<file path="src/rtl/hour_cnt_if.sv">
// Hour-stage bus: count/set controls in, hour value and display digits out.
interface hour_cnt_if;
    logic       hour_en;
    logic       hour_set_en;
    logic       hour_inc;
    logic       hour_dec;
    logic       hour_mode24;
    logic [4:0] hour_bin;
    logic [1:0] hour_bcd_tens;
    logic [3:0] hour_bcd_ones;
    logic       hour_pm;
    logic       hour_day_out;
    logic       hour_chime;

    modport master (
        output hour_en, hour_set_en, hour_inc, hour_dec, hour_mode24,
        input  hour_bin, hour_bcd_tens, hour_bcd_ones, hour_pm, hour_day_out, hour_chime
    );
    modport slave (
        input  hour_en, hour_set_en, hour_inc, hour_dec, hour_mode24,
        output hour_bin, hour_bcd_tens, hour_bcd_ones, hour_pm, hour_day_out, hour_chime
    );
endinterface

</file>
<file path="src/rtl/hour_cnt.sv">
// Hour counter (24h binary) with manual set mode, BCD 12h/24h display and day pulse.
// Optional hourly chime pulse built when HOUR_CHIME_EN is defined.
module hour_cnt #(
    parameter int RESET_HOUR   = 0,
    parameter int CHIME_CYCLES = 4
) (
    input  logic     hour_clk,
    input  logic     hour_rst_n,
    hour_cnt_if.slave bus
);
    localparam logic [4:0] RST_H =
        (RESET_HOUR >= 0 && RESET_HOUR <= 23) ? 5'(RESET_HOUR) : 5'd0;

    typedef enum logic {RUN, SET} state_t;

    state_t     state, state_nxt;
    logic [4:0] hour_q, hour_nxt;
    logic       day_q, day_nxt;
    logic       inc_q, dec_q;
    logic       inc_edge, dec_edge;
    logic [4:0] disp_v;
    logic [1:0] tens_c, tens_q;
    logic [3:0] ones_c, ones_q;
    logic       pm_q;

    assign inc_edge = bus.hour_inc & ~inc_q;
    assign dec_edge = bus.hour_dec & ~dec_q;

    always_ff @(posedge hour_clk or negedge hour_rst_n) begin
        if (!hour_rst_n) begin
            state  <= RUN;
            hour_q <= RST_H;
            day_q  <= 1'b0;
            inc_q  <= 1'b1;
            dec_q  <= 1'b1;
            tens_q <= 2'd0;
            ones_q <= 4'd0;
            pm_q   <= 1'b0;
        end else begin
            state  <= state_nxt;
            hour_q <= hour_nxt;
            day_q  <= day_nxt;
            inc_q  <= bus.hour_inc;
            dec_q  <= bus.hour_dec;
            tens_q <= tens_c;
            ones_q <= ones_c;
            pm_q   <= (hour_q >= 5'd12);
        end
    end

    // The state being left still governs the cycle in which set_en changes.
    always_comb begin
        state_nxt = state;
        hour_nxt  = hour_q;
        day_nxt   = 1'b0;
        case (state)
            RUN: begin
                if (bus.hour_en) begin
                    if (hour_q == 5'd23) begin
                        hour_nxt = 5'd0;
                        day_nxt  = 1'b1;
                    end else begin
                        hour_nxt = hour_q + 5'd1;
                    end
                end
                if (bus.hour_set_en) state_nxt = SET;
            end
            SET: begin
                if (inc_edge && !dec_edge)
                    hour_nxt = (hour_q == 5'd23) ? 5'd0 : hour_q + 5'd1;
                else if (dec_edge && !inc_edge)
                    hour_nxt = (hour_q == 5'd0) ? 5'd23 : hour_q - 5'd1;
                if (!bus.hour_set_en) state_nxt = RUN;
            end
            default: state_nxt = RUN;
        endcase
    end

    // 12h view maps 0 and 12 to "12".
    always_comb begin
        disp_v = hour_q;
        if (!bus.hour_mode24) begin
            if (hour_q >= 5'd12) disp_v = hour_q - 5'd12;
            if (disp_v == 5'd0)  disp_v = 5'd12;
        end
        if (disp_v >= 5'd20) begin
            tens_c = 2'd2;
            ones_c = 4'(disp_v - 5'd20);
        end else if (disp_v >= 5'd10) begin
            tens_c = 2'd1;
            ones_c = 4'(disp_v - 5'd10);
        end else begin
            tens_c = 2'd0;
            ones_c = disp_v[3:0];
        end
    end

`ifdef HOUR_CHIME_EN
    logic [7:0] chime_cnt;
    logic       chime_start;

    assign chime_start = (state == RUN) && bus.hour_en;

    always_ff @(posedge hour_clk or negedge hour_rst_n) begin
        if (!hour_rst_n)
            chime_cnt <= 8'd0;
        else if (chime_start)
            chime_cnt <= 8'(CHIME_CYCLES);
        else if (chime_cnt != 8'd0)
            chime_cnt <= chime_cnt - 8'd1;
    end

    assign bus.hour_chime = (chime_cnt != 8'd0);
`else
    // CHIME_CYCLES only matters when the chime is built; this term is constant 0.
    assign bus.hour_chime = (CHIME_CYCLES < 0);
`endif

    assign bus.hour_bin      = hour_q;
    assign bus.hour_day_out  = day_q;
    assign bus.hour_bcd_tens = tens_q;
    assign bus.hour_bcd_ones = ones_q;
    assign bus.hour_pm       = pm_q;
endmodule

</file>
<file path="src/flat_wrapper.sv">
// flat-port wrapper written by rule: the top's interface ports become plain ports
module hour_cnt_flat 
#(
    parameter int RESET_HOUR   = 0,
    parameter int CHIME_CYCLES = 4
)
  (hour_clk, hour_rst_n, bus_hour_en, bus_hour_set_en, bus_hour_inc, bus_hour_dec, bus_hour_mode24, bus_hour_bin, bus_hour_bcd_tens, bus_hour_bcd_ones, bus_hour_pm, bus_hour_day_out, bus_hour_chime);
  hour_cnt_if bus_i ();
  input  logic hour_clk;
  input  logic hour_rst_n;
  input wire logic [$bits(bus_i.hour_en)-1:0] bus_hour_en;
  input wire logic [$bits(bus_i.hour_set_en)-1:0] bus_hour_set_en;
  input wire logic [$bits(bus_i.hour_inc)-1:0] bus_hour_inc;
  input wire logic [$bits(bus_i.hour_dec)-1:0] bus_hour_dec;
  input wire logic [$bits(bus_i.hour_mode24)-1:0] bus_hour_mode24;
  output wire logic [$bits(bus_i.hour_bin)-1:0] bus_hour_bin;
  output wire logic [$bits(bus_i.hour_bcd_tens)-1:0] bus_hour_bcd_tens;
  output wire logic [$bits(bus_i.hour_bcd_ones)-1:0] bus_hour_bcd_ones;
  output wire logic [$bits(bus_i.hour_pm)-1:0] bus_hour_pm;
  output wire logic [$bits(bus_i.hour_day_out)-1:0] bus_hour_day_out;
  output wire logic [$bits(bus_i.hour_chime)-1:0] bus_hour_chime;
  assign bus_i.hour_en = bus_hour_en;
  assign bus_i.hour_set_en = bus_hour_set_en;
  assign bus_i.hour_inc = bus_hour_inc;
  assign bus_i.hour_dec = bus_hour_dec;
  assign bus_i.hour_mode24 = bus_hour_mode24;
  assign bus_hour_bin = bus_i.hour_bin;
  assign bus_hour_bcd_tens = bus_i.hour_bcd_tens;
  assign bus_hour_bcd_ones = bus_i.hour_bcd_ones;
  assign bus_hour_pm = bus_i.hour_pm;
  assign bus_hour_day_out = bus_i.hour_day_out;
  assign bus_hour_chime = bus_i.hour_chime;
  hour_cnt #(.RESET_HOUR(RESET_HOUR), .CHIME_CYCLES(CHIME_CYCLES)) u_core (.hour_clk(hour_clk), .hour_rst_n(hour_rst_n), .bus(bus_i));
endmodule
</file>
<file path="config.mk">
export PLATFORM = asap7
export DESIGN_NAME = hour_cnt_flat
export DESIGN_NICKNAME = d
export VERILOG_FILES = /design/src/rtl/hour_cnt_if.sv /design/src/rtl/hour_cnt.sv /design/src/flat_wrapper.sv
export SDC_FILE = /design/constraint.sdc
export NUM_CORES = 1
export LEC_CHECK = 0
export BUFFER_PORTS_ARGS = -buffer_cell BUFx2_ASAP7_75t_R
export CAP_MARGIN = 20
export CORE_MARGIN = 1.5
export CORE_UTILIZATION = 30
export CORNER = TC
export CTS_CLUSTER_DIAMETER = 25
export DETAILED_ROUTE_END_ITERATION = 10
export PLACE_DENSITY_LB_ADDON = 0.3
export SLEW_MARGIN = 40
export SYNTH_ARGS = -nofsm -noshare
export SYNTH_HDL_FRONTEND = slang
export SYNTH_SLANG_ARGS = --single-unit
</file>
<file path="constraint.sdc">
# times in ps, capacitances in fF
create_clock -name hour_clk -period 260 [get_ports hour_clk]
set_input_delay 26 -clock hour_clk [delete_from_list [all_inputs] [get_ports hour_clk]]
set_output_delay 26 -clock hour_clk [all_outputs]
set_load 2 [all_outputs]
</file>
<file path="asap7_excerpts/config.mk">
# Some lines of asap7/config.mk
# A value set with ?= is a default, which the design's own settings replace.
export DONT_USE_CELLS          = *x1p*_ASAP7* *xp*_ASAP7*
export DONT_USE_CELLS          += SDF* ICG*
export PLACE_DENSITY ?= 0.60
export MIN_ROUTING_LAYER       ?= M2
export MIN_CLK_ROUTING_LAYER   ?= M4
export MAX_ROUTING_LAYER       ?= M7
</file>
<file path="asap7_excerpts/tech.lef">
# Some lines of asap7/lef/asap7_tech_1x_201209.lef
LAYER M1
  TYPE ROUTING ;
  DIRECTION VERTICAL ;
  PITCH 0.036 ;
  WIDTH 0.018 ;
END M1
LAYER M2
  TYPE ROUTING ;
  DIRECTION HORIZONTAL ;
  WIDTH 0.018 ;
  PITCH 0.045 0.036 ;
END M2
LAYER M3
  TYPE ROUTING ;
  DIRECTION VERTICAL ;
  PITCH 0.036 ;
  WIDTH 0.018 ;
END M3
LAYER M4
  TYPE ROUTING ;
  DIRECTION HORIZONTAL ;
  PITCH 0.048 ;
  WIDTH 0.024 ;
END M4
LAYER M5
  TYPE ROUTING ;
  DIRECTION VERTICAL ;
  PITCH 0.048 ;
  WIDTH 0.024 ;
END M5
LAYER M6
  TYPE ROUTING ;
  DIRECTION HORIZONTAL ;
  PITCH 0.064 ;
  WIDTH 0.032 ;
END M6
LAYER M7
  TYPE ROUTING ;
  DIRECTION VERTICAL ;
  PITCH 0.064 ;
  WIDTH 0.032 ;
  TYPE ROUTING ;
  DIRECTION VERTICAL ;
END M7
# Some lines of asap7/lef/asap7sc7p5t_28_R_1x_220121a.lef
SITE asap7sc7p5t
  CLASS CORE ;
  SIZE 0.054 BY 0.270 ;
END asap7sc7p5t
</file>
<file path="asap7_excerpts/setRC.tcl">
# Some lines of asap7/setRC.tcl
# kohm/um and fF/um, for estimates until the routed wires are extracted.
set_layer_rc -layer M2 -resistance 4.62311E-02 -capacitance 1.84542E-01
set_layer_rc -layer M3 -resistance 3.63251E-02 -capacitance 1.53955E-01
set_layer_rc -layer M4 -resistance 2.03083E-02 -capacitance 1.89434E-01
set_layer_rc -layer M5 -resistance 1.93005E-02 -capacitance 1.71593E-01
set_layer_rc -layer M6 -resistance 1.18619E-02 -capacitance 1.76146E-01
set_layer_rc -layer M7 -resistance 1.25311E-02 -capacitance 1.47030E-01
set_wire_rc -signal -resistance 3.23151E-02 -capacitance 1.73323E-01
set_wire_rc -clock -resistance 5.13971E-02 -capacitance 1.44549E-01
</file>
<file path="asap7_excerpts/cells.lib">
/* Excerpt of the cell library that the flow read, with its values unchanged. It holds, for a
   selection of cell families, the type with the most total area after synthesis of run 1. Some
   cells of the worst setup path after layout of run 1 are included. Some of that path's arcs have
   their delay table, with only the index points near the path's slews and loads. Where several
   tables fit an arc's edges, the slowest sets its delay; tables that set no delay on this path are
   left out. The other tables are samples, cut to their first index points. Units and nominal
   conditions, the same in each file, are given once. Other cells, attributes and tables are
   omitted. */
/* asap7/lib/NLDM/asap7sc7p5t_AO_RVT_TT_nldm_211120.lib.gz */
library (asap7sc7p5t_AO_RVT_TT_nldm_211120) {
  delay_model : table_lookup;
  capacitive_load_unit (1,ff);
  leakage_power_unit : "1pW";
  time_unit : "1ps";
  voltage_unit : "1V";
  input_threshold_pct_fall : 50;
  input_threshold_pct_rise : 50;
  nom_temperature : 25;
  nom_voltage : 0.7;
  output_threshold_pct_fall : 50;
  output_threshold_pct_rise : 50;
  slew_lower_threshold_pct_fall : 10;
  slew_lower_threshold_pct_rise : 10;
  slew_upper_threshold_pct_fall : 90;
  slew_upper_threshold_pct_rise : 90;
  operating_conditions (PVT_0P7V_25C) {
    process : 1;
    temperature : 25;
    voltage : 0.7;
  }
  lu_table_template (delay_template_7x7_x1) {
    variable_1 : input_net_transition;
    variable_2 : total_output_net_capacitance;
  }
  power_lut_template (power_template_7x7_x1) {
    variable_1 : input_transition_time;
    variable_2 : total_output_net_capacitance;
  }
  cell (AO21x1_ASAP7_75t_R) {
    area : 0.08748;
    leakage_power () {
      value : 121.333;
    }
    pin (Y) {
      direction : output;
      function : "(A1 * A2) + (B)";
      internal_power () {
        related_pin : "B";
        when : "(!A1 * !A2)";
        rise_power (power_template_7x7_x1) {
          index_1 ("5, 10, 20");
          index_2 ("0.72, 1.44, 2.88");
          values ( \
            "0.101072, 0.105126, 0.108445", \
            "0.096912, 0.100737, 0.104178", \
            "0.092836, 0.0960597, 0.100402" \
          );
        }
      }
    }
    pin (A1) {
      direction : input;
      capacitance : 0.556025;
    }
    pin (A2) {
      direction : input;
      capacitance : 0.57002;
    }
    pin (B) {
      direction : input;
      capacitance : 0.570737;
    }
  }
  cell (AO221x1_ASAP7_75t_R) {
    area : 0.1458;
    pin (Y) {
      direction : output;
      function : "(A1 * A2) + (B1 * B2) + (C)";
      timing () {
        related_pin : "C";
        timing_sense : positive_unate;
        timing_type : combinational;
        when : "(A1 * !A2 * B1 * !B2)";
        cell_fall (delay_template_7x7_x1) {
          index_1 ("5, 10, 20, 40");
          index_2 ("0.72, 1.44, 2.88");
          values ( \
            "29.3357, 32.9187, 38.8571", \
            "30.5744, 34.1732, 40.1273", \
            "33.0316, 36.6469, 42.5917", \
            "37.7708, 41.3825, 47.3508" \
          );
        }
      }
    }
    pin (A1) {
      direction : input;
      capacitance : 0.47191;
    }
    pin (A2) {
      direction : input;
      capacitance : 0.437606;
    }
    pin (B1) {
      direction : input;
      capacitance : 0.517836;
    }
    pin (B2) {
      direction : input;
      capacitance : 0.484954;
    }
    pin (C) {
      direction : input;
      capacitance : 0.481658;
    }
  }
}
/* asap7/lib/NLDM/asap7sc7p5t_INVBUF_RVT_TT_nldm_220122.lib.gz */
library (asap7sc7p5t_INVBUF_RVT_TT_nldm_211120) {
  lu_table_template (delay_template_7x7_x1) {
    variable_1 : input_net_transition;
    variable_2 : total_output_net_capacitance;
  }
  cell (BUFx3_ASAP7_75t_R) {
    area : 0.08748;
    pin (Y) {
      direction : output;
      function : "A";
      timing () {
        related_pin : "A";
        timing_sense : positive_unate;
        timing_type : combinational;
        cell_rise (delay_template_7x7_x1) {
          index_1 ("20, 40, 80, 160");
          index_2 ("5.76, 11.52");
          values ( \
            "26.961, 34.7612", \
            "32.3295, 40.228", \
            "39.5581, 47.4627", \
            "49.3642, 57.2867" \
          );
        }
      }
    }
    pin (A) {
      direction : input;
      capacitance : 0.62959;
    }
  }
  cell (INVx5_ASAP7_75t_R) {
    area : 0.10206;
    pin (Y) {
      direction : output;
      function : "!A";
      timing () {
        related_pin : "A";
        timing_sense : negative_unate;
        timing_type : combinational;
        cell_fall (delay_template_7x7_x1) {
          index_1 ("20, 40");
          index_2 ("2.88, 5.76, 11.52");
          values ( \
            "8.99907, 11.9048, 16.3926", \
            "11.7272, 15.7942, 21.9666" \
          );
        }
      }
    }
    pin (A) {
      direction : input;
      capacitance : 2.90749;
    }
  }
}
/* asap7/lib/NLDM/asap7sc7p5t_OA_RVT_TT_nldm_211120.lib.gz */
library (asap7sc7p5t_OA_RVT_TT_nldm_211120) {
  lu_table_template (delay_template_7x7_x1) {
    variable_1 : input_net_transition;
    variable_2 : total_output_net_capacitance;
  }
  cell (OA211x2_ASAP7_75t_R) {
    area : 0.11664;
    pin (Y) {
      direction : output;
      function : "(A1 * B * C) + (A2 * B * C)";
      timing () {
        related_pin : "B";
        timing_sense : positive_unate;
        timing_type : combinational;
        when : "(A1 * A2 * C)";
        cell_fall (delay_template_7x7_x1) {
          index_1 ("5, 10");
          index_2 ("1.44, 2.88, 5.76");
          values ( \
            "35.09, 39.0991, 45.5272", \
            "36.8354, 40.8781, 47.2683" \
          );
        }
      }
    }
    pin (A1) {
      direction : input;
      capacitance : 0.488092;
    }
    pin (A2) {
      direction : input;
      capacitance : 0.516908;
    }
    pin (B) {
      direction : input;
      capacitance : 0.393812;
    }
    pin (C) {
      direction : input;
      capacitance : 0.404454;
    }
  }
}
/* asap7/lib/NLDM/asap7sc7p5t_SEQ_RVT_TT_nldm_220123.lib */
library (asap7sc7p5t_SEQ_RVT_TT_nldm_220123) {
  lu_table_template (delay_template_7x7) {
    variable_1 : input_net_transition;
    variable_2 : total_output_net_capacitance;
  }
  power_lut_template (passive_power_template_7x1) {
    variable_1 : input_transition_time;
  }
  cell (DFFASRHQNx1_ASAP7_75t_R) {
    area : 0.37908;
    leakage_power () {
      value : 288.555;
    }
    pin (QN) {
      direction : output;
      function : "IQN";
      timing () {
        related_pin : "CLK";
        timing_sense : non_unate;
        timing_type : rising_edge;
        cell_rise (delay_template_7x7) {
          index_1 ("10, 20, 40");
          index_2 ("2.88, 5.76");
          values ( \
            "66.7304, 80.8384", \
            "70.0939, 84.197", \
            "75.668, 89.7751" \
          );
        }
      }
    }
    pin (CLK) {
      direction : input;
      capacitance : 0.462899;
      internal_power () {
        when : "(!D * !RESETN * !SETN * !QN)";
        rise_power (passive_power_template_7x1) {
          index_1 ("5, 10, 20");
          values ( \
            "0.267014, 0.264108, 0.259228" \
          );
        }
      }
    }
    pin (D) {
      direction : input;
      capacitance : 0.561679;
    }
    pin (RESETN) {
      direction : input;
      capacitance : 0.73979;
    }
    pin (SETN) {
      direction : input;
      capacitance : 1.07945;
    }
    ff (IQN,IQNN) {
      clear : "!SETN";
      clocked_on : "CLK";
      next_state : "!D";
      preset : "!RESETN";
    }
  }
}
/* asap7/lib/NLDM/asap7sc7p5t_SIMPLE_RVT_TT_nldm_211120.lib.gz */
library (asap7sc7p5t_SIMPLE_RVT_TT_nldm_211120) {
  lu_table_template (delay_template_7x7_x1) {
    variable_1 : input_net_transition;
    variable_2 : total_output_net_capacitance;
  }
  cell (NAND2x1_ASAP7_75t_R) {
    area : 0.08748;
    leakage_power () {
      value : 91.2355;
    }
    pin (Y) {
      direction : output;
      function : "(!A) + (!B)";
    }
    pin (A) {
      direction : input;
      capacitance : 0.990183;
    }
    pin (B) {
      direction : input;
      capacitance : 0.990331;
    }
  }
  cell (OR3x1_ASAP7_75t_R) {
    area : 0.08748;
    leakage_power () {
      value : 98.7865;
    }
    pin (Y) {
      direction : output;
      function : "(A) + (B) + (C)";
    }
    pin (A) {
      direction : input;
      capacitance : 0.591509;
    }
    pin (B) {
      direction : input;
      capacitance : 0.553062;
    }
    pin (C) {
      direction : input;
      capacitance : 0.553348;
    }
  }
  cell (XNOR2x1_ASAP7_75t_R) {
    area : 0.17496;
    pin (Y) {
      direction : output;
      function : "(A * B) + (!A * !B)";
      timing () {
        related_pin : "B";
        timing_sense : negative_unate;
        timing_type : combinational;
        when : "!A";
        cell_rise (delay_template_7x7_x1) {
          index_1 ("20, 40");
          index_2 ("0.72, 1.44");
          values ( \
            "13.9732, 17.0987", \
            "17.5456, 21.2578" \
          );
        }
      }
    }
    pin (A) {
      direction : input;
      capacitance : 1.51956;
    }
    pin (B) {
      direction : input;
      capacitance : 1.51635;
    }
  }
}
</file>
* Word-level counts from Yosys, hierarchy flattened
Cells that the tools add are included.
** Storage, ports and cells
- Register bits after elaboration :: 16
- Input port bits :: 7
- Output and inout bits :: 14
** Cells by class
- Bitwise gates (word level) :: 5
- Add/subtract/negate cells :: 5
- Eq/ne operators :: 3
- Reductions and logical operators :: 7
- Magnitude comparators :: 3
- Mux-type cells :: 18
** Operator list (number)
- 5-bit 2-to-1 mux :: 9
- 5-bit by 4-bit >= comparator with 1-bit output (second input constant) :: 2
- 5-bit logical NOT :: 2
- 5-bit one-hot mux with 2 select lines :: 1
- 4-bit 2-to-1 mux :: 2
- 5-bit by 1-bit adder with 5-bit output (second input constant) :: 1
- 5-bit == test (second input constant) :: 1
- 5-bit >= comparator (second input constant) :: 1
- 1-bit 2-to-1 mux :: 5
- 5-bit by 1-bit subtractor with 5-bit output (second input constant) :: 1
- 5-bit by 4-bit subtractor with 5-bit output (second input constant) :: 1
- 4-bit by 3-bit subtractor with 4-bit output (second input constant) :: 1
- 4-bit subtractor (second input constant) :: 1
- 3-bit inequality test (second input constant) :: 1
- 1-bit inverter :: 3
- 1-bit AND :: 2
- 1-bit logical AND :: 2
- 1-bit logical NOT :: 2
- 2-bit 2-to-1 mux :: 1
- 2-bit inequality test (second input constant) :: 1
- 2-bit AND reduction :: 1

* Logic depth before layout (Yosys ltp)
Gate-level depths: netlist of run 1.
- Depth after elaboration :: 9
- Mapped depth :: 7
- Depth with buffers taken out :: 5

* Worst setup path after synthesis of run 1
OpenSTA, ideal clock, no wires.
- Path type :: reg-to-reg
- Start :: reg u_core.hour_q[1], in the netlist u_core.bus.hour_bin[1]
- End :: reg u_core.ones_q[1], in the netlist u_core.bus.hour_bcd_ones[1]
- Cell stages (with the launch flop) :: 8
- Library setup time :: 22.8 ps
- Path slack :: 18.2 ps
- Arrival time :: 219.0 ps
- Buffers on the path :: 2
- Clock period less this slack :: 241.8 ps
- Required time :: 237.2 ps
- Path through :: DFFASRHQNx1 -> BUFx12f -> AND2x4 -> AND3x1 -> OA211x2 -> AO221x1 -> BUFx6f -> XNOR2x1
** On the way
- Word-level cells in the longest chain between the ends :: 9
** RTL lines
- start: declaration :: RTL line hour_cnt.sv:17 : logic [4:0] hour_q, hour_nxt;
- start signal: assignment :: RTL line hour_cnt.sv:41 : hour_q <= hour_nxt;
- 5-bit by 4-bit subtractor with 5-bit output or 5-bit by 4-bit >= comparator with 1-bit output (tied branches) :: RTL line hour_cnt.sv:83 : if (hour_q >= 5'd12) disp_v = hour_q - 5'd12;
- 5-bit 2-to-1 mux :: RTL line hour_cnt.sv:83
- 5-bit 2-to-1 mux :: RTL line hour_cnt.sv:82 : if (!bus.hour_mode24) begin
- 5-bit logical NOT :: RTL line hour_cnt.sv:84 : if (disp_v == 5'd0) disp_v = 5'd12;
- 5-bit 2-to-1 mux :: RTL line hour_cnt.sv:84
- 5-bit 2-to-1 mux (*) :: RTL line hour_cnt.sv:82
- 4-bit subtractor or 5-bit by 4-bit >= comparator with 1-bit output (tied branches) :: RTL line hour_cnt.sv:91, hour_cnt.sv:89
- 4-bit 2-to-1 mux :: RTL line hour_cnt.sv:89 : end else if (disp_v >= 5'd10) begin
- 4-bit 2-to-1 mux (*) :: RTL line hour_cnt.sv:86 : if (disp_v >= 5'd20) begin
- via u_core.ones_c[1] :: RTL line hour_cnt.sv:23 : logic [3:0] ones_c, ones_q;
- end signal: assignment :: RTL line hour_cnt.sv:46 : ones_q <= ones_c;
- end: declaration :: RTL line hour_cnt.sv:23
Mark *: on every way through the listed nets, which the timed path passes. The rest lies on a longest branch. The select of a mux whose other input is x is not followed.
A chain may end at the register's enable or synchronous reset.

* Worst setup path after layout of run 1
Ends and elaborated chain as after synthesis.

* Cells and area after synthesis of run 1, for the excerpt's cell types
** Cells by type
- DFFASRHQNx1 :: number 16, area 6.065 µm²
- AO21x1 :: number 10, area 0.875 µm²
- NAND2x1 :: number 8, area 0.700 µm²
- OR3x1 :: number 8, area 0.700 µm²
- OA211x2 :: number 5, area 0.583 µm²
- BUFx3 :: number 2, area 0.175 µm²
- XNOR2x1 :: number 1, area 0.175 µm²
- AO221x1 :: number 1, area 0.146 µm²
- INVx5 :: number 1, area 0.102 µm²
- types not in the excerpt (23) :: number 48, area 4.753 µm²
- total :: number 100, area 14.274 µm²

* Worst setup path after layout of run 1, arc by arc
Extracted parasitics: loads include the wires, and delays are computed at the effective capacitance, not at the whole load.
** Launch
- Path type :: reg-to-reg
- Launch clock arrival :: 42.5 ps
** Arc by arc
- DFFASRHQNx1 :: pins CLK to QN, transitions rise to rise, input wire delay 0.0 ps, input slew 26.7 ps, fanout 4, output load 3.11 fF, cell delay 73.0 ps, arrival at the output 115.6 ps
- BUFx3 :: pins A to Y, transitions rise to rise, input wire delay 0.2 ps, input slew 41.8 ps, fanout 4, output load 6.23 fF, cell delay 32.7 ps, arrival at the output 148.5 ps
- INVx5 :: pins A to Y, transitions rise to fall, input wire delay 1.4 ps, input slew 24.3 ps, fanout 7, output load 5.02 fF, cell delay 11.7 ps, arrival at the output 161.6 ps
- AO21x1 :: pins A1 to Y, transitions fall to fall, input wire delay 0.5 ps, input slew 13.6 ps, fanout 1, output load 0.45 fF, cell delay 21.2 ps, arrival at the output 183.3 ps
- OA211x2 :: pins B to Y, transitions fall to fall, input wire delay 0.0 ps, input slew 9.1 ps, fanout 1, output load 0.58 fF, cell delay 34.1 ps, arrival at the output 217.5 ps
- AO221x1 :: pins C to Y, transitions fall to fall, input wire delay 0.0 ps, input slew 13.5 ps, fanout 2, output load 2.23 fF, cell delay 38.2 ps, arrival at the output 255.7 ps
- XNOR2x1 :: pins B to Y, transitions fall to rise, input wire delay 0.1 ps, input slew 22.8 ps, fanout 1, output load 0.60 fF, cell delay 13.9 ps, arrival at the output 269.8 ps
** At the end point
- Arrival time :: 269.8 ps
- Required time :: 286.1 ps
- Path slack :: 16.3 ps

==> impl_metrics.env, run 1 <==
export IMPL_worstReg2RegEnd="u_core.bus.hour_bcd_ones[1]"
export IMPL_synth_distinct_cells=32
export IMPL_setup_tns_final_ps=0
export IMPL_maxSlewHeadroom_pct=76.0
export IMPL_grtUsageTotal_pct=3.31
export IMPL_final_cell_mix="BUFx2 (29), DFFASRHQNx1 (16), TIEHIx1 (16), INVx1 (11), AO21x1 (10)"
export IMPL_max_cap_violations=0
export IMPL_finalHoldViolations=0
export IMPL_synth_seq_cells=16
export IMPL_crit_required_ps=286
export IMPL_ys_seq_area_share_pct=42.5
export IMPL_syn_area_per_cell_um2=0.143
export IMPL_cts_setup_buffers=0
export IMPL_area_growth_pct=27.0
export IMPL_drt_pass1_iter_count=3
export IMPL_ir_drop_uv=3920
export IMPL_num_nets_final=151
export IMPL_finalClockSkew_ps=3.17
export IMPL_wl_per_cell_um=1.32
export IMPL_postRouteAntennaNets=0
export IMPL_crit_path_start_kind="register"
export IMPL_final_common_cell="BUFx2"
export IMPL_drive_gt1_share_pct=41.5
export IMPL_cts_sinks=16
export IMPL_rr_worst_depth=6
export IMPL_crit_path_max_fanout=7
export IMPL_status="finished clean"
export IMPL_period_share_pct=93.7
export IMPL_io_pins=21
export IMPL_hp_class="in2async"
export IMPL_post_dp_hpwl_um=200
export IMPL_cts_repair_resized=0
export IMPL_grt_overflow=0
export IMPL_die_area_um2=98.0
export IMPL_drc=0
export IMPL_cts_tree="built"
export IMPL_ys_warn_count=1
export IMPL_vias=987
export IMPL_gp_congestion=0.484
export IMPL_fp_dieW_um=9.90
export IMPL_path_clk_slew_ps=27
export IMPL_via_per_inst=5.14
export IMPL_port_buffer_count=19
export IMPL_start_util_pct=30.8
export IMPL_syn_inst=100
export IMPL_critPathLaunch="u_core.bus.hour_bin[1]"
export IMPL_crit_arrival_ps=270
export IMPL_drt_initial_drc_count=20
export IMPL_endpoint="u_core.bus.hour_bcd_ones[1]"
export IMPL_dp_cells=182
export IMPL_root_buffer="BUFx2"
export IMPL_cp_end_kind="register"
export IMPL_max_freq_mhz=4100
export IMPL_numCtsBuffers=3
export IMPL_synth_area_leaders="DFFASRHQNx1 (42%), AO21x1 (6.1%), NAND2x1 (4.9%)"
export IMPL_synth_top_area_share_pct=42.5
export IMPL_stdcell_count=192
export IMPL_tightestPinTransition_ps=76.9
export IMPL_insertion_delay_ps=43
export IMPL_grt_pass1_wl_um=421
export IMPL_grt_max_degree=17
export IMPL_synth_top_area_cell="DFFASRHQNx1"
export IMPL_cts_max_level=1
export IMPL_grt_pass1_vias=925
export IMPL_core_um2=46.3
export IMPL_drv_slew=0
export IMPL_r2r_start="u_core.bus.hour_bin[1]"
export IMPL_setup_viol=0
export IMPL_cts_buffer_depth=2
export IMPL_synth_cell_area_um2=14.3
export IMPL_critPathKind="reg2reg"
export IMPL_die_h_um=9.90
export IMPL_fin_crit_ps=244
export IMPL_p_per_area_nw_per_um2=22400
export IMPL_rows=25
export IMPL_antenna_diode_count=0
export IMPL_r2r_slack_ps=16
export IMPL_routed_wirelength_um=253
export IMPL_p_leak_nw=11.5
export IMPL_rsz0062_at_grt="false"
critical path, cell delays in order (launching register included):
cell and delay (ps):
DFFASRHQNx1 73, BUFx3 33, INVx5 12, AO21x1 21
OA211x2 34, AO221x1 38, XNOR2x1 14
cells in the mapped netlist, drive strengths merged:
master     number
TIELO           1
OA211           5
NOR2            2
OA21            3
AOI211          3
AND5            1
AND4            1
AO21           10
AND3            2
XNOR2           5
NAND3           1
AND2            2
AOI22           1
AO221           1
INV            16
OR2             1
DFFASRHQN      16
NAND2           8
BUF             9
OR3             8
TIEHI           1
XOR2            2
AOI21           1
stage by stage:
stage | util, % | power (mW) | hold WS (ps) | setup WS (ps) | instance area, µm²
2_1_floorplan | - | 0.337 | -0.668 | 18.2 | 14.9
3_3_place_gp | 37.6 | 0.373 | 31.6 | 18.8 | 17.4
3_5_place_dp | 37.6 | 0.375 | 31.6 | 17.4 | 17.4
4_1_cts | 39.1 | 0.410 | 0.386 | 17.6 | 18.1
5_1_grt | 39.1 | 0.423 | 0.478 | 11.7 | 18.1
6_report | 39.1 | 0.405 | 1.13 | 16.3 | 18.1
report_power, final:
part           switching [mW]  internal (mW)  total [mW]
clock network          0.0215         0.0120      0.0335
registers              0.0249          0.107       0.132
logic                   0.116          0.123       0.240
total                   0.163          0.243       0.405
routing by layer:
layer / vias up / global-route usage, % / wire length (µm) / part of all wire (%)
M1: 389 / - / - / -
M2: 560 / 6.77 / 104 / 41
M3: 32 / 6.54 / 123 / 49
M4: 6 / 2.18 / 22 / 8.7
M5: 0 / 0.638 / 2 / 0.79
M6: 0 / 0 / 0 / 0
M7: - / 0 / 0 / 0
how the worst min path moves through the flow:
stage                                       end  slack [ps]  cells past startpoint
floorplan                          u_core.dec_q        -0.7                      0
global placement                   u_core.state          32                      1
detailed placement                 u_core.state          32                      1
CTS                 u_core.bus.hour_bcd_ones[3]         0.4                      2
global route        u_core.bus.hour_bcd_ones[3]         0.5                      2
finish              u_core.bus.hour_bcd_ones[1]           1                      2
cell type report:
class | instances | area (µm²)
fillers | 253 | 28.2
tie cells | 17 | 0.744
inverters | 16 | 0.831
well taps | 50 | 1.46
flip-flops and latches | 16 | 6.07
clock buffers | 3 | 0.219
repair buffers | 33 | 2.51
multi-input cells | 57 | 6.30
timing repair:
action,4_1_cts,5_1_grt
setup endpoints to repair,0,0
endpoints found under the hold margin,19,0
hold buffers,7,0
registers in the layout, summed over array words and instances (netlist names):
register	count
u_core.bus.hour_bin	5
u_core.bus.hour_bcd_ones	4
u_core.bus.hour_bcd_tens	2
u_core.bus.hour_day_out	1
u_core.bus.hour_pm	1
u_core.dec_q	1
u_core.inc_q	1
u_core.state	1
kinds of logic (layout without fill, tap and decap cells):
| family | count (synthesis) | count (layout) | share of synthesized area, % |
|---|---|---|---|
| buffers and inverters | 25 | 52 | 12.8 |
| other | 2 | 17 | 0.613 |
| AND/OR/NAND/NOR | 26 | 26 | 17.3 |
| flip-flops | 16 | 16 | 42.5 |
| XOR/XNOR | 7 | 7 | 7.97 |
| AO/OA/AOI/OAI | 24 | 24 | 18.9 |
(Power assumes the default switching activity.)
==> inputs of run 2 (changes only) <==
Clock period 260 ps to 195 ps, I/O delays scaled along.
==> impl_metrics.env, run 2 (synthesis results as in run 1) <==
export IMPL_die_h_um=9.90
export IMPL_numCtsBuffers=3
export IMPL_post_dp_hpwl_um=220
export IMPL_drv_slew=0
export IMPL_worstReg2RegEnd="u_core.bus.hour_bcd_ones[1]"
export IMPL_cts_tree="built"
export IMPL_cts_max_level=1
export IMPL_dpl_worst_slack_ps=-39.2
export IMPL_antenna_diode_count=0
export IMPL_core_um2=46.3
export IMPL_maxSlewHeadroom_pct=79.4
export IMPL_wl_m2_um=110
export IMPL_largest_reg_flops=5
export IMPL_setup_slack_ps=-35.3
export IMPL_design_area_um2=22.0
export IMPL_grt_pass1_wl_um=506
export IMPL_rr_worst_depth=6
export IMPL_routed_top_layer="M5"
export IMPL_num_nets_final=182
export IMPL_grt_overflow=0
export IMPL_path_clk_slew_ps=31
export IMPL_holdWs_ps=3.76
export IMPL_final_cell_mix="BUFx2 (28), BUFx3 (24), DFFASRHQNx1 (16), TIEHIx1 (16), BUFx6f (15)"
export IMPL_place_area_um2=18.7
export IMPL_p_per_area_nw_per_um2=32700
export IMPL_tightestPinTransition_ps=65.8
export IMPL_via_per_inst=5.06
export IMPL_setup_tns_final_ps=-317
export IMPL_final_common_cell="BUFx2"
export IMPL_violations="setup timing"
export IMPL_wl_m3_um=148
export IMPL_fp_dieW_um=9.90
export IMPL_grt_pass1_vias=1123
export IMPL_max_cap_violations=0
export IMPL_crit_family="compound AO/OA/AOI/OAI gates"
export IMPL_path_cells="BUFx6f > INVx5 > AO21x1 > OA211x2 > AO221x1 > XNOR2x1"
export IMPL_port_buffer_count=19
export IMPL_setup_viol=16
export IMPL_r2r_start="u_core.bus.hour_bin[1]"
export IMPL_path_depth=6
export IMPL_critPathKind="reg2reg"
export IMPL_cts_buffer_depth=2
export IMPL_period_share_pct=118
export IMPL_ir_drop_uv=6890
export IMPL_postRouteAntennaNets=0
export IMPL_p_leak_nw=17.2
export IMPL_r2r_slack_ps=-35
export IMPL_hp_class="in2reg"
export IMPL_vias=1134
export IMPL_io_pins=21
export IMPL_insertion_delay_ps=45
export IMPL_die_area_um2=98.0
export IMPL_cpPeakStageDelay_ps=77
export IMPL_crit_buf_inv=2
export IMPL_crit_path_start_kind="register"
export IMPL_endpoint="u_core.bus.hour_bcd_ones[1]"
export IMPL_n_fill_cell=238
export IMPL_finalClockSkew_ps=4.41
export IMPL_finalHoldViolations=0
export IMPL_status="complete, but fails checks"
export IMPL_fin_crit_ps=230
export IMPL_cp_end_kind="register"
export IMPL_drive_gt1_share_pct=54.6
export IMPL_cp_slowest_cell="DFFASRHQNx1"
export IMPL_gp_congestion=0.494
export IMPL_drc=0
export IMPL_wl_per_cell_um=1.32
export IMPL_grt_max_degree=15
export IMPL_crit_arrival_ps=261
export IMPL_rows=25
export IMPL_max_freq_mhz=4340
export IMPL_crit_path_max_fanout=4
export IMPL_drt_pass1_iter_count=4
export IMPL_critPathLaunch="u_core.bus.hour_bin[1]"
export IMPL_rsz0062_at_grt="true"
export IMPL_root_buffer="BUFx2"
export IMPL_grtUsageTotal_pct=3.98
export IMPL_start_util_pct=30.8
export IMPL_routed_wirelength_um=296
export IMPL_cts_sinks=16
export IMPL_drt_initial_drc_count=18
export IMPL_total_power_uw=720
export IMPL_crit_required_ps=226
export IMPL_m4_length_um=32
export IMPL_area_growth_pct=54.1
==> run 2: cell count changes in the layout (fill, tap and decap cells not counted), sizes merged <==
cell / delta
BUF: +32
==> run 2: layout make-up <==
type	count	area, µm²	area share, %
flip-flops and latches	16	6.07	27.6
inverters	16	0.919	4.17
tie cells	17	0.744	3.38
well taps	50	1.46	6.63
multi-input cells	57	6.31	28.7
clock buffers	4	0.394	1.79
repair buffers	64	6.11	27.8
==> run 2: through the flow <==
stage	util, %	instances
detailed placement	40.4	196
floorplan	-	115
global placement	40.4	196
CTS	47.1	223
global route	47.5	224
finish	47.5	224
==> run 2: worst min-delay path by stage <==
stage	from	endpoint	slack, ps	cells past startpoint
3_5_place_dp	bus_hour_set_en	u_core.state	25	1
3_3_place_gp	bus_hour_set_en	u_core.state	25	1
4_1_cts	bus_hour_set_en	u_core.state	3	3
5_1_grt	bus_hour_set_en	u_core.state	1	3
6_report	bus_hour_set_en	u_core.state	4	3
2_1_floorplan	hour_rst_n	u_core.dec_q	-7	0
==> run 2: report_power, final <==
part | switching, mW | internal [mW] | total (mW)
Sequential | 0.0271 | 0.143 | 0.170
Clock | 0.0325 | 0.0330 | 0.0655
Combinational | 0.196 | 0.288 | 0.484
Total | 0.256 | 0.464 | 0.720
==> run 2: worst min-delay path, delay by kind of cell <==
family / cells / cell delay, ps
buffers and inverters: 3 / 49
==> run 2: routing by layer <==
layer	up-vias	GRT usage, %
M1	452	-
M2	610	8.32
M3	65	8.24
M4	7	1.60
M5	0	1.11
M6	0	0
M7	-	0
==> run 2: timing repair <==
item | in CTS | in global routing
resized for setup | 25 | 3
endpoints found under the hold margin | 20 | 0
endpoints found under the setup margin | 15 | 16
hold buffers | 11 | 0
setup buffers | 12 | 1
pin swaps | 13 | 3
==> inputs of run 3 (changes only) <==
Settings changed: CORE_UTILIZATION 30 to 25, CTS_BUF_LIST from default to BUFx8_ASAP7_75t_R.
==> impl_metrics.env, run 3 (synthesis results as in run 1) <==
export IMPL_start_util_pct=26.1
export IMPL_critPathKind="reg2reg"
export IMPL_cp_slowest_cell="DFFASRHQNx1"
export IMPL_p_leak_nw=16.4
export IMPL_gp_congestion=0.515
export IMPL_numCtsBuffers=3
export IMPL_r2r_start="u_core.bus.hour_bin[1]"
export IMPL_die_area_um2=111
export IMPL_rr_worst_depth=6
export IMPL_via_per_inst=4.88
export IMPL_fin_crit_ps=228
export IMPL_rsz0062_at_grt="true"
export IMPL_port_buffer_count=19
export IMPL_combinationalPowerShare_pct=62.7
export IMPL_critPathLaunch="u_core.bus.hour_bin[1]"
export IMPL_p_sw_share_pct=34.2
export IMPL_total_power_uw=734
export IMPL_ir_drop_uv=6340
export IMPL_tightestPinTransition_ps=70.4
export IMPL_busiest_layer="M2"
export IMPL_hp_class="in2reg"
export IMPL_status="complete, but fails checks"
export IMPL_fp_dieW_um=10.6
export IMPL_crit_arrival_ps=254
export IMPL_worstReg2RegEnd="u_core.bus.hour_bcd_ones[1]"
export IMPL_post_route_util_pct=39.5
export IMPL_seqPwrFrac_pct=23.1
export IMPL_crit_path_max_fanout=4
export IMPL_path_clk_slew_ps=14
export IMPL_dp_cells=197
export IMPL_internal_power_uw=483
export IMPL_io_pins=21
export IMPL_grt_overflow=0
export IMPL_drt_pass1_iter_count=3
export IMPL_die_h_um=10.6
export IMPL_cts_buffer_depth=2
export IMPL_drt_initial_drc_count=26
export IMPL_area_growth_pct=51.3
export IMPL_maxSlewHeadroom_pct=78.0
export IMPL_post_dp_hpwl_um=215
export IMPL_drive_gt1_share_pct=52.1
export IMPL_min_from="bus_hour_en"
export IMPL_final_cell_mix="BUFx2 (23), BUFx3 (23), DFFASRHQNx1 (16), TIEHIx1 (16), BUFx6f (11)"
export IMPL_grt_pass1_wl_um=470
export IMPL_grt_pass1_vias=1102
export IMPL_stdcell_count=221
export IMPL_drv_slew=0
export IMPL_vias=1079
export IMPL_use_m2_pct=6.60
export IMPL_p_switching_uw=251
export IMPL_setup_tns_final_ps=-220
export IMPL_violations="setup timing"
export IMPL_antenna_diode_count=0
export IMPL_period_share_pct=117
export IMPL_insertion_delay_ps=44
export IMPL_cts_max_level=1
export IMPL_p_per_area_nw_per_um2=34000
export IMPL_hold_path_depth=2
export IMPL_rows=27
export IMPL_finalClockSkew_ps=1.68
export IMPL_design_area_um2=21.6
export IMPL_largest_reg_flops=5
export IMPL_num_nets_final=175
export IMPL_max_freq_mhz=4380
export IMPL_root_buffer="BUFx8"
export IMPL_crit_path_start_kind="register"
export IMPL_setup_viol=14
export IMPL_routed_wirelength_um=283
export IMPL_use_m4_pct=2.18
export IMPL_finalHoldViolations=0
export IMPL_core_um2=54.7
export IMPL_postRouteAntennaNets=0
export IMPL_crit_required_ps=221
export IMPL_grtUsageTotal_pct=3.28
export IMPL_cts_tree="built"
export IMPL_grt_max_degree=16
export IMPL_min_to="u_core.bus.hour_day_out"
export IMPL_place_area_um2=18.6
export IMPL_max_cap_violations=0
export IMPL_cp_end_kind="register"
export IMPL_r2r_slack_ps=-33
export IMPL_cpPeakStageDelay_ps=73
export IMPL_setup_slack_ps=-33.1
export IMPL_use_m3_pct=6.50
export IMPL_path_cells="BUFx6f > INVx5 > AO21x1 > OA211x2 > AO221x1 > XNOR2x1"
export IMPL_drc=0
export IMPL_wl_per_cell_um=1.28
export IMPL_cts_sinks=16
export IMPL_power_frac_clock_pct=14.2
## run 3: cell types whose count changed in the layout (fill, tap and decap cells not counted), sizes merged
| cell | previous run | this run |
|---|---|---|
| BUF | 68 | 61 |
## run 3: stage by stage
stage	hold slack, ps	setup slack (ps)
final	3.23	-33.1
after global routing	2.46	-37.6
after CTS	2.67	-32.8
after detailed placement	25.0	-34.9
after global placement	25.0	-31.9
after floorplan	-7.17	-44.8
## run 3: how the worst max path moves through the flow
stage                                        endpoint  slack (ps)  cells after the start
after floorplan           u_core.bus.hour_bcd_ones[1]         -45                      7
after global placement    u_core.bus.hour_bcd_ones[1]         -32                      6
after detailed placement  u_core.bus.hour_bcd_ones[1]         -35                      5
after CTS                 u_core.bus.hour_bcd_ones[1]         -33                      6
after global routing      u_core.bus.hour_bcd_ones[1]         -38                      6
final                     u_core.bus.hour_bcd_ones[1]         -33                      6
## run 3: critical path, delay by kind of cell (launching register included)
family                    cells  cell delay, ps
buffers and inverters         2              33
AOI/OAI and AO/OA             3              90
xor gates and xnor gates      1              14
DFF                           1              73
## run 3: what timing repair did
item,CTS,global route
pin swaps,13,5
endpoints found under the hold margin,19,0
hold buffers,9,0
resized for setup,23,2
setup buffers,10,2
endpoints found under the setup margin,14,14
## run 3: final cells by class
type | instances | area, µm²
Clock buffer | 4 | 0.700
Sequential cell | 16 | 6.07
Multi-Input combinational cell | 57 | 6.33
Inverter | 16 | 0.889
Tie cell | 17 | 0.744
Timing Repair Buffer | 57 | 5.29
Tap cell | 54 | 1.57
Fill cell | 286 | 33.1
## run 3: per-layer routing
metal  part of all wire, %  routed length [µm]
M2                      41                 115
M3                      48                 136
M4                     9.9                  28
M5                    0.71                   2
M6                       0                   0
M7                       0                   0
## run 3: power groups by stage
stage          combinational, mW  clock (mW)  sequential [mW]
2_1_floorplan              0.289           0            0.163
3_3_place_gp               0.377           0            0.171
4_1_cts                    0.461       0.105            0.170
5_1_grt                    0.480       0.109            0.172
3_5_place_dp               0.379           0            0.172
6_report                   0.460       0.104            0.170
